## src/rtl/gol_matrix_scan.sv

```systemverilog
// LED matrix scanner for the Game-of-Life display path: double-buffers 8x8 board
// snapshots and time-multiplexes the active board one row at a time with blanking gaps.
module gol_matrix_scan #(
  parameter int ROWS  = 8,
  parameter int COLS  = 8,
  parameter int DWELL = 1024,
  parameter int BLANK = 16
) (
  input  logic                 clk,
  input  logic                 rst_n,
  input  logic                 enable,
  input  logic [ROWS*COLS-1:0] frame_in,
  input  logic                 frame_valid,
  output logic                 frame_ready,
  output logic [ROWS-1:0]      row_sel,
  output logic [COLS-1:0]      col_out,
  output logic                 frame_done
);

  localparam int CNT_MAX = (DWELL > BLANK) ? DWELL : BLANK;
  localparam int CW      = $clog2(CNT_MAX + 1);
  localparam int RW      = (ROWS > 1) ? $clog2(ROWS) : 1;

  localparam logic [CW-1:0] DWELL_LAST = CW'(DWELL - 1);
  localparam logic [CW-1:0] BLANK_LAST = CW'(BLANK - 1);
  localparam logic [RW-1:0] ROW_LAST   = RW'(ROWS - 1);

  localparam logic [1:0] ST_IDLE  = 2'd0;
  localparam logic [1:0] ST_SHOW  = 2'd1;
  localparam logic [1:0] ST_BLANK = 2'd2;

  logic [1:0]           r_state;
  logic [RW-1:0]        r_row;
  logic [CW-1:0]        r_cnt;
  logic [ROWS*COLS-1:0] r_shadow;
  logic [ROWS*COLS-1:0] r_active;
  logic                 r_shadow_full;
  logic                 r_have_frame;
  logic [ROWS-1:0]      r_row_sel;
  logic [COLS-1:0]      r_col_out;
  logic                 r_frame_done;

  logic [1:0]           w_state_nxt;
  logic [RW-1:0]        w_row_nxt;
  logic [CW-1:0]        w_cnt_nxt;
  logic                 w_swap;
  logic                 w_done_nxt;
  logic                 w_accept;
  logic [ROWS*COLS-1:0] w_src;
  logic [ROWS-1:0]      w_row_sel_nxt;
  logic [COLS-1:0]      w_col_nxt;

  // Ready comes straight from the shadow flag, so frame_valid never loops back into it.
  assign frame_ready = ~r_shadow_full;
  assign w_accept    = frame_valid & ~r_shadow_full;

  always_comb begin
    // NOTE: every variable gets a default before the case so no path can infer a latch.
    w_state_nxt = r_state;
    w_row_nxt   = r_row;
    w_cnt_nxt   = r_cnt;
    w_swap      = 1'b0;
    w_done_nxt  = 1'b0;

    if (!enable) begin
      w_state_nxt = ST_IDLE;
      w_row_nxt   = '0;
      w_cnt_nxt   = '0;
    end else begin
      case (r_state)
        ST_IDLE: begin
          if (r_shadow_full) begin
            w_swap      = 1'b1;
            w_state_nxt = ST_SHOW;
            w_row_nxt   = '0;
            w_cnt_nxt   = '0;
          end else if (r_have_frame) begin
            w_state_nxt = ST_SHOW;
            w_row_nxt   = '0;
            w_cnt_nxt   = '0;
          end
        end
        ST_SHOW: begin
          if (r_cnt == DWELL_LAST) begin
            w_state_nxt = ST_BLANK;
            w_cnt_nxt   = '0;
          end else begin
            w_cnt_nxt = r_cnt + 1'b1;
          end
        end
        ST_BLANK: begin
          if (r_cnt == BLANK_LAST) begin
            w_state_nxt = ST_SHOW;
            w_cnt_nxt   = '0;
            if (r_row == ROW_LAST) begin
              w_row_nxt  = '0;
              w_done_nxt = 1'b1;
              w_swap     = r_shadow_full;
            end else begin
              w_row_nxt = r_row + 1'b1;
            end
          end else begin
            w_cnt_nxt = r_cnt + 1'b1;
          end
        end
        default: begin
          w_state_nxt = ST_IDLE;
          w_row_nxt   = '0;
          w_cnt_nxt   = '0;
        end
      endcase
    end
  end

  // On a swap edge the active buffer is not yet updated, so row data comes from the shadow.
  assign w_src = w_swap ? r_shadow : r_active;

  always_comb begin
    w_row_sel_nxt = '0;
    w_col_nxt     = '0;
    if (w_state_nxt == ST_SHOW) begin
      w_row_sel_nxt = ROWS'(1) << w_row_nxt;
      w_col_nxt     = w_src[int'(w_row_nxt)*COLS +: COLS];
    end
  end

  // NOTE: the frame buffers are plain registers, so they are cleared by reset like any other state.
  always_ff @(posedge clk or negedge rst_n) begin
    if (!rst_n) begin
      r_shadow      <= '0;
      r_active      <= '0;
      r_shadow_full <= 1'b0;
      r_have_frame  <= 1'b0;
    end else begin
      // NOTE: non-blocking assignments keep every register sampling pre-edge values.
      if (w_accept) begin
        r_shadow      <= frame_in;
        r_shadow_full <= 1'b1;
      end else if (w_swap) begin
        r_shadow_full <= 1'b0;
      end
      if (w_swap) begin
        r_active     <= r_shadow;
        r_have_frame <= 1'b1;
      end
    end
  end

  always_ff @(posedge clk or negedge rst_n) begin
    if (!rst_n) begin
      r_state      <= ST_IDLE;
      r_row        <= '0;
      r_cnt        <= '0;
      r_row_sel    <= '0;
      r_col_out    <= '0;
      r_frame_done <= 1'b0;
    end else begin
      r_state      <= w_state_nxt;
      r_row        <= w_row_nxt;
      r_cnt        <= w_cnt_nxt;
      r_row_sel    <= w_row_sel_nxt;
      r_col_out    <= w_col_nxt;
      r_frame_done <= w_done_nxt;
    end
  end

  assign row_sel    = r_row_sel;
  assign col_out    = r_col_out;
  assign frame_done = r_frame_done;

endmodule

```

## config.mk

```make
export PLATFORM = asap7
export DESIGN_NAME = gol_matrix_scan
export DESIGN_NICKNAME = d
export VERILOG_FILES = /design/src/rtl/gol_matrix_scan.sv
export SDC_FILE = /design/constraint.sdc
export NUM_CORES = 1
export LEC_CHECK = 0
export BUFFER_PORTS_ARGS = -buffer_cell BUFx4_ASAP7_75t_R
export CORE_UTILIZATION = 61
export CORNER = BC
export CTS_BUF_LIST = BUFx8_ASAP7_75t_R
export CTS_CLUSTER_SIZE = 10
export DETAILED_ROUTE_END_ITERATION = 12
export GPL_TIMING_DRIVEN = 0
export HOLD_SLACK_MARGIN = 5.0
export PLACE_DENSITY = 0.91
export SLEW_MARGIN = 20
export SYNTH_ARGS = -nofsm -noshare
export SYNTH_HDL_FRONTEND = slang
export SYNTH_SLANG_ARGS = --single-unit
export TNS_END_PERCENT = 20
```

## constraint.sdc

```tcl
# times in ps, capacitances in fF
create_clock -name clk -period 350 [get_ports clk]
set_clock_uncertainty 15 [all_clocks]
set_input_delay 17.5 -clock clk [delete_from_list [all_inputs] [get_ports clk]]
set_output_delay 17.5 -clock clk [all_outputs]
set_load 5 [all_outputs]
```

# Word level (Yosys, flattened, before mapping)
# Cells that the tools add are included.
totals:
  regBits: 163
  out_inout_bits: 18
  elab_cells: 57
op_classes:
  shift: 2
  bitwise_logic: 2
  n_addsub: 2
  n_reduce_logical: 2
  n_eq_ne: 7
  mux: 32
op_table:
  columns: ["op", "n"]
  rows:
  - ["64-bit 2-to-1 mux", 1]
  - ["64-bit by 7-bit variable part select with 8-bit output", 1]
  - ["11-bit 2-to-1 mux", 5]
  - ["11-bit one-hot mux with 3 select lines", 1]
  - ["8-bit 2-to-1 mux", 2]
  - ["3-bit 2-to-1 mux", 5]
  - ["11-bit by 1-bit adder with 11-bit output (second input constant)", 1]
  - ["11-bit by 10-bit == test with 1-bit output (second input constant)", 1]
  - ["11-bit by 4-bit == test with 1-bit output (second input constant)", 1]
  - ["1-bit 2-to-1 mux", 10]
  - ["2-bit 2-to-1 mux", 5]
  - ["3-bit one-hot mux with 3 select lines", 1]
  - ["1-bit by 3-bit left shift with 8-bit output (first input constant)", 1]
  - ["2-bit one-hot mux with 3 select lines", 1]
  - ["2-bit by 1-bit == test with 1-bit output (second input constant)", 2]
  - ["4-bit inequality test (second input constant)", 1]
  - ["3-bit by 1-bit adder with 3-bit output (second input constant)", 1]
  - ["3-bit == test (second input constant)", 1]
  - ["2-bit == test (second input constant)", 1]
  - ["2-bit logical NOT", 1]
  - ["1-bit one-hot mux with 2 select lines", 1]
  - ["2-bit nonzero test", 1]
  - ["1-bit AND", 1]
  - ["1-bit inverter", 1]

# Longest topological paths before layout
# Gate-level depths: netlist (run 1).
depth:
  ltp_word: 8
  mapped_depth: 11
  depth_no_buf: 8

# Worst setup path after synthesis (run 1)
# No wires, ideal clock.
synth_timing:
  path_kind: "reg2reg"
  from: "reg r_shadow_full"
  to: "reg r_col_out[7], in the netlist col_out[7]"
  n_path_buf: 1
  path_slack_ps: 66.8
  arrival_time_ps: 253.4
  stages_incl_launch_ff: 10
  cell_sequence: "DFFASRHQNx1 > AND5x1 > INVx1 > NOR2x1 > NOR3x2 > INVx2 > BUFx6f > AO33x2 > AO221x1 > OA211x2"
synth_between:
  elab_chain_len: 7
synth_rtl:
  columns: ["item", "line", "rtl"]
  rows:
  - ["start, declared", "37", "logic r_shadow_full;"]
  - ["start signal, assigned", "132", "r_shadow_full <= 1'b0;"]
  - ["start signal, assigned", "138", "r_shadow_full <= 1'b1;"]
  - ["start signal, assigned", "140", "r_shadow_full <= 1'b0;"]
  - ["1-bit 2-to-1 mux", "95", "if (r_row == ROW_LAST) begin"]
  - ["1-bit 2-to-1 mux", "92", "if (r_cnt == BLANK_LAST) begin"]
  - ["1-bit one-hot mux with 2 select lines", "70", "case (r_state)"]
  - ["1-bit 2-to-1 mux", "65", "if (!enable) begin"]
  - ["64-bit 2-to-1 mux", null, null]
  - ["64-bit by 7-bit variable part select with 8-bit output", "123", "w_col_nxt = w_src[int'(w_row_nxt)*COLS +: COLS];"]
  - ["8-bit 2-to-1 mux (*)", "121", "if (w_state_nxt == ST_SHOW) begin"]
  - ["net w_col_nxt[7]", "51", "logic [COLS-1:0] w_col_nxt;"]
  - ["end signal, assigned", "162", "r_col_out <= w_col_nxt;"]
  - ["end, declared", "40", "logic [COLS-1:0] r_col_out;"]
# The timed path passes the listed nets; every way through them passes the cells marked *.
# A chain may end at the register's enable or synchronous reset.

# Worst setup path after layout (run 1)
layout_timing:
  from: "reg r_cnt[8]"
  to: "reg r_col_out[5], in the netlist col_out[5]"
layout_between:
  elab_chain_len: 7
layout_rtl:
  columns: ["item", "line", "rtl"]
  rows:
  - ["start, declared", "34", "logic [CW-1:0] r_cnt;"]
  - ["start signal, assigned", "160", "r_cnt <= w_cnt_nxt;"]
  - ["11-bit by 4-bit == test with 1-bit output", "92", null]
  - ["1-bit 2-to-1 mux", "92", null]
  - ["1-bit one-hot mux with 2 select lines", "70", null]
  - ["1-bit 2-to-1 mux", "65", null]
  - ["64-bit 2-to-1 mux", null, null]
  - ["64-bit by 7-bit variable part select with 8-bit output", "123", null]
  - ["8-bit 2-to-1 mux (*)", "121", null]
  - ["net w_col_nxt[5]", "51", null]
# Marked as above.

==> qor.yml, run 1 <==
cp_slowest_stage_delay_ps: 52
final_layout_size_suffix_gt1_share_pct: 36.43
status: "finished, final reports clean"
peakVddDrop_uv: 5085
critPathMaxFanout: 10
yosysTopAreaCell: "DFFASRHQNx1"
synth.distinct_cells: 34
syn_inst: 683
track_usage_pct: 14.23
yosys-top-cells-area: "DFFASRHQNx1 (54%), AOI21x1 (6.6%), AND3x1 (5.8%)"
drtPass1Iterations: 4
n_antenna_cell: 0
hold_viol: 0
ys_ff_latch: 163
clk_path_buf_depth: 2
p_per_area_nw_per_um2: 14180
postPlaceCellArea_um2: 134.7
maxCapViolations: 0
leakage_nw: 71.66
dieArea_um2: 247.6
synth_top_area_share_pct: 53.70
fin_setup_tns_ps: 0
placementRows: 50
crit_chain: "AND4x1, AND5x2, AND4x2, NOR3x2, INVx2, BUFx6f, AND2x2, AOI221x1, AOI221x1"
crit_path_end: "col_out[5]"
n_fill_cell: 671
regArea_um2: 61.79
wl_m2_um: 778
worst-r2r-setup-slack_ps: 34
io_buffer_count: 85
h-tree-depth: 4
synth_area_per_cell_um2: 0.1685
critPathSlowestCell: "DFFASRHQNx1"
drt_iter0_drc: 203
drt_drc_violations_left: 0
clk_pin_slew_worst_paths_ps: 15
setup_violations: 0
criticalPathCategory: "flop to flop"
wire_per_inst_um: 2.204
async_reset_ff_share_pct: 100.0
hpwl_um: 1772
postCtsSetupRepairBufs: 0
insertion_delay_ps: 50
grt_pass1_vias: 8622
cts_tree: "done"
r2r-start: "r_cnt[8]"
maxSlewViolCount: 0
syn_area_um2: 115.1
cts_root_buf: "BUFx8"
min_path_type: "primary input to flop"
area_delta_synth_final_pct: 33.67
min_period_over_period_pct: 90.30
grt.overflow.total: 0
worst_pin_slew_ps: 100.5
period_needed_ps: 316.0
drt_wl_total_um: 2786
die_w_um: 15.73
ctsResizeCount: 0
grt_max_degree: 54
die_h_um: 15.73
vias: 8960
cts_hold_buf: 200
design_area_um2: 153.8
m4_length_um: 373
maxSlewHeadroom_pct: 68.61
num_io_pins: 86
multi_input_area_um2: 48.23
end_kind: "flop"
gp_congestion: 0.5937
ys.warnings.count: 1
start_kind: "flop"
reg2reg_depth: 9
startpoint: "r_cnt[8]"
synth-seq-area-share_pct: 53.70
nets: 1220
initial_core_util_pct: 62.39
grt_pass1_wl_um: 4448
core-area_um2: 184.4
m3WireLength_um: 1564
worstReg2RegEnd: "col_out[5]"
numCtsBuffers: 17
crit_family: "simple AND/OR/NAND/NOR gates"
critPathBufInv: 2
cp.depth: 9
rsz0062_at_grt: "no"
drtAntennaViolNets: 0
vias_per_cell: 7.089
fmax_ghz: 3.164
cts.sinks: 163
crit_arrival_ps: 334
path_common_cell: "AOI221x1"
synth_flop_cell: "DFFASRHQNx1"
worstPathRequired_ps: 368
-- cell usage in the layout, fill, tap and decap left out, types with 3 or more instances in the layout --
cell | synthesis | final
AND2x2 | 23 | 23
AND3x1 | 76 | 76
AND4x1 | 12 | 12
AO21x1 | 60 | 60
AOI211x1 | 32 | 32
AOI21x1 | 65 | 65
AOI221x1 | 21 | 21
BUFx16f | 0 | 3
BUFx2 | 38 | 238
BUFx3 | 7 | 7
BUFx4 | 0 | 85
BUFx8 | 0 | 19
DFFASRHQNx1 | 163 | 163
INVx1 | 29 | 30
INVx2 | 1 | 4
INVx5 | 0 | 4
NAND2x1 | 26 | 26
NOR2x1 | 57 | 57
OA21x2 | 19 | 19
OAI21x1 | 16 | 16
OR2x2 | 3 | 3
OR3x1 | 9 | 9
TIEHIx1 | 1 | 163
XNOR2x2 | 3 | 3
XOR2x2 | 3 | 3
-- cell type report --
type	count	share of cell area, %
Clock buffer	19	2.161
Timing Repair Buffer	288	15.75
Sequential cell	163	40.17
Tie cell	163	4.636
Buffer	47	2.389
Multi-Input combinational cell	442	31.36
Inverter	30	0.8626
Tap cell	100	1.896
Clock inverter	12	0.7773
-- Yosys cell counts (all sizes together), types with 3 or more instances --
library cell,number
AOI211,32
NOR3,3
OR2,3
AND3,76
NOR2,57
INV,30
AOI221,21
OAI21,16
BUF,47
AO21,60
AOI21,65
OA21,19
DFFASRHQN,163
XOR2,3
OR3,9
XNOR2,3
NAND2,26
AND2,23
AND4,14
-- flip-flops by register name, indices dropped and copies added, names as in the netlist --
name	flops
r_have_frame	1
col_out	8
frame_done	1
row_sel	8
r_shadow	64
r_state	2
r_active	64
r_shadow_full	1
r_row	3
r_cnt	11
-- power breakdown --
| group | internal, W | switching (W) |
|---|---|---|
| clock network | 0.000264 | 0.000275 |
| logic | 0.000326 | 0.000303 |
| registers | 0.000869 | 0.000143 |
-- per-stage QoR --
| step | util [%] | hold WS, ps | instances | setup WS [ps] | power, W |
|---|---|---|---|---|---|
| 5_1_grt | 83.39 | 5.975 | 1264 | 27.49 | 0.002226 |
| 3_5_place_dp | 73.04 | 11.20 | 1033 | 40.99 | 0.001515 |
| 2_1_floorplan | - | -14.40 | 845 | 66.81 | 0.001393 |
| 3_3_place_gp | 72.51 | 22.25 | 1030 | 43.67 | 0.001501 |
| 6_report | 83.39 | 5.727 | 1264 | 33.95 | 0.002180 |
| 4_1_cts | 83.39 | 5.169 | 1264 | 38.86 | 0.002150 |
-- logic make-up after synthesis --
logic type,share of synthesized area [%]
xor gates and xnor gates,0.8363
DFF,53.70
buffers and inverters,4.346
AOI/OAI and AO/OA,23.86
and+or+nand+nor,17.22
other,0.03801
-- worst min path at each step --
stage	cells after the start	from	slack, ps	to
global route	5	frame_in[46]	6	r_shadow[46]
global placement	1	r_active[47]	22	r_active[47]
finish	5	frame_in[57]	6	r_shadow[57]
CTS	5	frame_in[54]	5	r_shadow[54]
detailed placement	1	rst_n	11	r_shadow[43]
floorplan	0	rst_n	-14	col_out[0]
-- routing by layer --
metal  track usage [%]  share of wire, %  vias up
M1                   -                 -     3189
M2               30.03                28     4870
M3               32.55                56      823
M4               3.082                13       74
M5               2.854               2.3        4
M6              0.8496              0.22        0
M7                   0                 0        -
-- worst reg2reg max path, stage delays in order, from the launching register on --
cell	delay, ps
DFFASRHQNx1	52
AND4x1	33
AND5x2	37
AND4x2	34
NOR3x2	23
INVx2	15
BUFx6f	18
AND2x2	29
AOI221x1	26
AOI221x1	17
No activity file was read; power rests on OpenSTA's default activity.
==> run 2: changes to the inputs <==
--- a/config.mk
+++ b/config.mk
@@ -8,7 +8,7 @@
 export BUFFER_PORTS_ARGS = -buffer_cell BUFx4_ASAP7_75t_R
 export CORE_UTILIZATION = 61
 export CORNER = BC
-export CTS_BUF_LIST = BUFx8_ASAP7_75t_R
+export CTS_BUF_LIST = BUFx4_ASAP7_75t_R
 export CTS_CLUSTER_SIZE = 10
 export DETAILED_ROUTE_END_ITERATION = 12
 export GPL_TIMING_DRIVEN = 0
==> run 2 against run 1 <==
Sequential share of layout area is 0.87 points lower; critical path depth stayed put; final cell count is 5.2% higher; largest power group unchanged; hold slack better by 0.56 ps; setup slack worse by 3.9 ps; wire length is 12% higher; design area is 2.2% higher.
==> qor.yml, run 2 (synthesis gave the netlist of run 1 again) <==
status: "finished, final reports clean"  # unchanged
nets: 1286  # was 1220
insertion_delay_ps: 58  # was 50 ps
n_antenna_cell: 0  # unchanged
postCtsSetupRepairBufs: 0  # unchanged
drtAntennaViolNets: 0  # unchanged
maxSlewViolCount: 0  # unchanged
numCtsBuffers: 17  # unchanged
min_period_over_period_pct: 91.42  # was 90.30%
rsz0062_at_grt: "no"  # unchanged
ctsResizeCount: 0  # unchanged
period_needed_ps: 320.0  # was 316.0 ps
clk_path_buf_depth: 2  # unchanged
drt_drc_violations_left: 0  # unchanged
final_layout_size_suffix_gt1_share_pct: 39.92  # was 36.43%
hpwl_um: 1772  # unchanged
placementRows: 50  # unchanged
cts_tree: "done"  # unchanged
cts.sinks: 163  # unchanged
maxSlewHeadroom_pct: 69.96  # was 68.61%
h-tree-depth: 4  # unchanged
vias_per_cell: 7.324  # was 7.089
drtPass1Iterations: 4  # unchanged
core-area_um2: 184.4  # unchanged
worst_pin_slew_ps: 96.14  # was 100.5 ps
cp_slowest_stage_delay_ps: 53  # was 52 ps
setup_violations: 0  # unchanged
vias: 9741  # was 8960
crit_chain: "AND4x1, AND5x2, AND4x1, OR3x1, NAND2x1, INVx1, BUFx3, AOI221x1, AOI221x1"  # was AND4x1, AND5x2, AND4x2, NOR3x2, INVx2, BUFx6f, AND2x2, AOI221x1, AOI221x1
drt_iter0_drc: 307  # was 203
cts_root_buf: "BUFx4"  # was BUFx8
grt_pass1_wl_um: 4512  # was 4448 um
track_usage_pct: 14.51  # was 14.23%
crit_arrival_ps: 348  # was 334 ps
grt_pass1_vias: 8794  # was 8622
clk_pin_slew_worst_paths_ps: 23  # was 15 ps
area_delta_synth_final_pct: 36.62  # was 33.67%
peakVddDrop_uv: 4712  # was 5085 uV
leakage_nw: 73.05  # was 71.66 nW
dieArea_um2: 247.6  # unchanged
final_cell_mix: "BUFx2 (304), DFFASRHQNx1 (163), TIEHIx1 (163), BUFx4 (103), AND3x1 (76)"  # was BUFx2 (238), DFFASRHQNx1 (163), TIEHIx1 (163), BUFx4 (85), AND3x1 (76)
critPathSlowestCell: "DFFASRHQNx1"  # unchanged
min_path_type: "primary input to async pin"  # was primary input to flop
cts_hold_buf: 214  # was 200
drt_wl_total_um: 3125  # was 2786 um
final_common_cell: "BUFx2"  # unchanged
maxCapViolations: 0  # unchanged
start_kind: "flop"  # unchanged
critPathMaxFanout: 10  # unchanged
wire_per_inst_um: 2.350  # was 2.204 um
grt_max_degree: 54  # unchanged
largestRegisters: "r_active (64), r_shadow (64), r_cnt (11)"  # unchanged
criticalPathCategory: "flop to flop"  # unchanged
hold-worst-slack_ps: 6.284  # was 5.727 ps
fmax_ghz: 3.125  # was 3.164 GHz
io_buffer_count: 85  # unchanged
worstPathRequired_ps: 378  # was 368 ps
hold_viol: 0  # unchanged
die_w_um: 15.73  # unchanged
end_kind: "flop"  # unchanged
p_per_area_nw_per_um2: 13280  # was 14180 nW/um2
die_h_um: 15.73  # unchanged
initial_core_util_pct: 62.39  # unchanged
num_io_pins: 86  # unchanged
grt.overflow.total: 0  # unchanged
fin_setup_tns_ps: 0  # unchanged
gp_congestion: 0.5937  # unchanged
finish.utilization_pct: 85.23  # was 83.39%
==> run 2: routing by layer <==
layer  vias up  wire [um]  GRT usage (%)
M1        3321          -              -
M2        5234        812          28.94
M3        1036       1740          33.39
M4         141        438          4.151
M5           7        127          3.983
M6           2          4              0
M7           -          2              0
==> run 2: worst paths after layout <==
kind                                   start      endpoint  slack [ps]  cells after the start
worst min register to register  r_active[47]  r_active[47]          23                      1
max in group asynchronous              rst_n     r_cnt[10]         202                      7
worst min-delay path                   rst_n  r_shadow[43]           6                      5
worst max-delay path                r_cnt[8]    col_out[4]          30                      9
worst max register to register      r_cnt[8]    col_out[4]          30                      9
min in group clk                frame_in[44]  r_shadow[44]           8                      6
==> run 2: area by class of cell <==
class / count / area, um2
well taps: 100 / 2.916
inverters: 30 / 1.327
repair buffers: 354 / 29.03
fillers: 612 / 27.24
multi-input cells: 442 / 48.23
clock inverters: 13 / 1.268
clock buffers: 18 / 1.837
tie cells: 163 / 7.130
flip-flops and latches: 163 / 61.79
plain buffers: 47 / 3.674
==> run 2: per-stage QoR <==
step                setup WS [ps]  total power [W]  cell area, um2  std cells
CTS                         37.45         0.002019           153.4       1278
detailed placement          40.99         0.001515           134.7       1033
finish                      30.02         0.002087           157.2       1330
global route                24.78         0.002126           157.2       1330
global placement            43.67         0.001501           133.7       1030
floorplan                   66.81         0.001393           122.2        845
==> run 2: critical path: cells and delay by family (launching register included) <==
| kind | cells | cell delay (ps) |
|---|---|---|
| AOI/OAI and AO/OA | 2 | 40 |
| buffers and inverters | 2 | 45 |
| DFF | 1 | 53 |
| and+or+nand+nor | 5 | 145 |
==> run 2: power by group <==
part | total [W] | switching [W] | internal [W]
clock | 0.000416 | 0.000272 | 0.000144
combinational | 0.000658 | 0.000320 | 0.000338
sequential | 0.00101 | 0.000149 | 0.000864
total | 0.00209 | 0.000741 | 0.00135
==> run 3: changes to the inputs <==
--- a/config.mk
+++ b/config.mk
@@ -9,11 +9,11 @@
 export CORE_UTILIZATION = 61
 export CORNER = BC
 export CTS_BUF_LIST = BUFx4_ASAP7_75t_R
-export CTS_CLUSTER_SIZE = 10
 export DETAILED_ROUTE_END_ITERATION = 12
 export GPL_TIMING_DRIVEN = 0
 export HOLD_SLACK_MARGIN = 5.0
 export PLACE_DENSITY = 0.91
+export REMOVE_ABC_BUFFERS = 1
 export SLEW_MARGIN = 20
 export SYNTH_ARGS = -nofsm -noshare
 export SYNTH_HDL_FRONTEND = slang
==> run 3 against run 2 <==
Count of clock-buffer cells in the layout down 1; critical path depth down 1; final cell count down 0.75%; sequential share of layout area down 0.25 points; clock power up 7.9%; first-iteration DRC count down 5.5%; core utilization up 0.55 points; register-to-register slack worse by 21 ps; combinational power down 1%; via count down 4.4%; critical path type unchanged; largest cell class unchanged.
==> qor.yml, run 3 (synthesis gave the netlist of run 1 again) <==
leakage_nw: 73.78  # was 73.05 nW
min_period_over_period_pct: 97.36  # was 91.42%
status: "finished, final reports clean"  # unchanged
fmax_ghz: 2.935  # was 3.125 GHz
maxSlewHeadroom_pct: 29.93  # was 69.96%
grt_max_degree: 67  # was 54
m3WireLength_um: 1611  # was 1740 um
critPathSlowestCell: "DFFASRHQNx1"  # unchanged
crit_chain: "AND4x1, AND5x2, AND4x1, OR3x1, NAND2x1, INVx1, AOI221x1, AOI221x1"  # was AND4x1, AND5x2, AND4x1, OR3x1, NAND2x1, INVx1, BUFx3, AOI221x1, AOI221x1
final_layout_size_suffix_gt1_share_pct: 39.75  # was 39.92%
period_needed_ps: 340.8  # was 320.0 ps
critPathBufInv: 1  # was 2
grt.overflow.total: 0  # unchanged
hpwl_um: 1456  # was 1772 um
h-tree-depth: 4  # unchanged
final_common_cell: "BUFx2"  # unchanged
numCtsBuffers: 17  # unchanged
cp_slowest_stage_delay_ps: 54  # was 53 ps
crit_family: "simple AND/OR/NAND/NOR gates"  # unchanged
hold-worst-slack_ps: 6.421  # was 6.284 ps
wire_per_inst_um: 2.196  # was 2.350 um
nets: 1275  # was 1286
power_w: 0.002110  # was 0.002087 W
reg2reg_depth: 8  # was 9
finish.utilization_pct: 85.79  # was 85.23%
hold_path_depth: 6
drtPass1Iterations: 4  # unchanged
grt_pass1_wl_um: 4080  # was 4512 um
worst-r2r-setup-slack_ps: 9  # was 30 ps
die_w_um: 15.73  # unchanged
crit_arrival_ps: 370  # was 348 ps
cts_root_buf: "BUFx4"  # unchanged
initial_core_util_pct: 62.39  # unchanged
wl_m2_um: 809  # was 812 um
insertion_delay_ps: 60  # was 58 ps
setup_violations: 0  # unchanged
p_per_area_nw_per_um2: 13340  # was 13280 nW/um2
core-area_um2: 184.4  # unchanged
gp_congestion: 0.5754  # was 0.5937
num_io_pins: 86  # unchanged
criticalPathCategory: "flop to flop"  # unchanged
min_path_type: "primary input to flop"  # was primary input to async pin
rsz0062_at_grt: "no"  # unchanged
m4_length_um: 373  # was 438 um
area_delta_synth_final_pct: 37.51  # was 36.62%
grt_pass1_vias: 8347  # was 8794
placementRows: 50  # unchanged
vias: 9316  # was 9741
worstPathRequired_ps: 379  # was 378 ps
worstReg2RegEnd: "col_out[5]"  # was col_out[4]
final_cell_mix: "BUFx2 (293), DFFASRHQNx1 (163), TIEHIx1 (163), BUFx4 (102), AND3x1 (76)"  # was BUFx2 (304), DFFASRHQNx1 (163), TIEHIx1 (163), BUFx4 (103), AND3x1 (76)
n_antenna_cell: 0  # unchanged
start_kind: "flop"  # unchanged
maxSlewViolCount: 0  # unchanged
die_h_um: 15.73  # unchanged
io_buffer_count: 85  # unchanged
worst_pin_slew_ps: 224.2  # was 96.14 ps
dieArea_um2: 247.6  # unchanged
vias_per_cell: 7.058  # was 7.324
clk_path_buf_depth: 2  # unchanged
drtAntennaViolNets: 0  # unchanged
hold_path_end: "r_shadow[53]"
startpoint: "r_cnt[8]"  # unchanged
clk_pin_slew_worst_paths_ps: 25  # was 23 ps
drt_iter0_drc: 290  # was 307
peakVddDrop_uv: 4536  # was 4712 uV
r2r-start: "r_cnt[8]"  # unchanged
cts_tree: "done"  # unchanged
largestRegisters: "r_active (64), r_shadow (64), r_cnt (11)"  # unchanged
end_kind: "flop"  # unchanged
cts.sinks: 163  # unchanged
drt_drc_violations_left: 0  # unchanged
hold_viol: 0  # unchanged
drt_wl_total_um: 2899  # was 3125 um
critPathMaxFanout: 11  # was 10
min_from: "frame_in[53]"
maxCapViolations: 0  # unchanged
track_usage_pct: 12.75  # was 14.51%
-- run 3: changes by cell type in the layout (fill, tap and decap cells not counted), sizes merged --
cell / delta
CKINVDC: +3
BUF: -13
INV: -1
AO21: +1
-- run 3: where the power goes --
group | switching (W) | total [W] | internal, W
clock | 0.000299 | 0.000449 | 0.000150
combinational | 0.000306 | 0.000651 | 0.000345
sequential | 0.000146 | 0.00101 | 0.000864
total | 0.000751 | 0.00211 | 0.00136
-- run 3: area by class of cell --
class / count / area, um2
tie: 163 / 7.130
clock inverter: 15 / 2.347
multi-input combinational: 443 / 48.46
inverter: 30 / 1.385
clock buffer: 17 / 1.735
timing repair buffer: 389 / 32.46
fill: 621 / 26.21
tap: 100 / 2.916
sequential: 163 / 61.79
-- run 3: per-stage QoR --
stage,area (um2),setup TNS [ps],instances,setup slack (ps)
after floorplan,118.5,-7359,798,-169.3
after global placement,130.1,-11031,983,-239.9
after detailed placement,132.1,-544.3,989,-63.47
after CTS,151.8,0,1232,3.856
after global routing,158.2,0,1320,2.595
final,158.2,0,1320,9.237
-- run 3: worst max-delay path by stage --
stage | to | cells past startpoint
after detailed placement | col_out[7] | 8
after floorplan | col_out[0] | 7
after CTS | col_out[2] | 9
after global placement | col_out[1] | 7
after global routing | col_out[5] | 8
final | col_out[5] | 8
-- run 3: layer usage --
metal	track usage, %	vias up	part of all wire [%]
M2	26.54	5018	28
M3	28.91	893	56
M7	0	-	0
M6	0	0	0
M4	3.385	103	13
M1	-	3302	-
M5	3.153	0	3.6
-- run 3: timing repair --
action                                  CTS  global route
gates cloned                              0             1
pin swaps                                 1             1
setup buffers                             5             0
endpoints found under the hold margin   228            64
hold buffers                            206            87
endpoints found under the setup margin   14             3
resized for setup                         5             0
-- run 3: worst min-delay path: stages --
cell    delay, ps
BUFx2          10
BUFx2          12
BUFx4          17
BUFx2          13
AO21x1         14
BUFx2          13
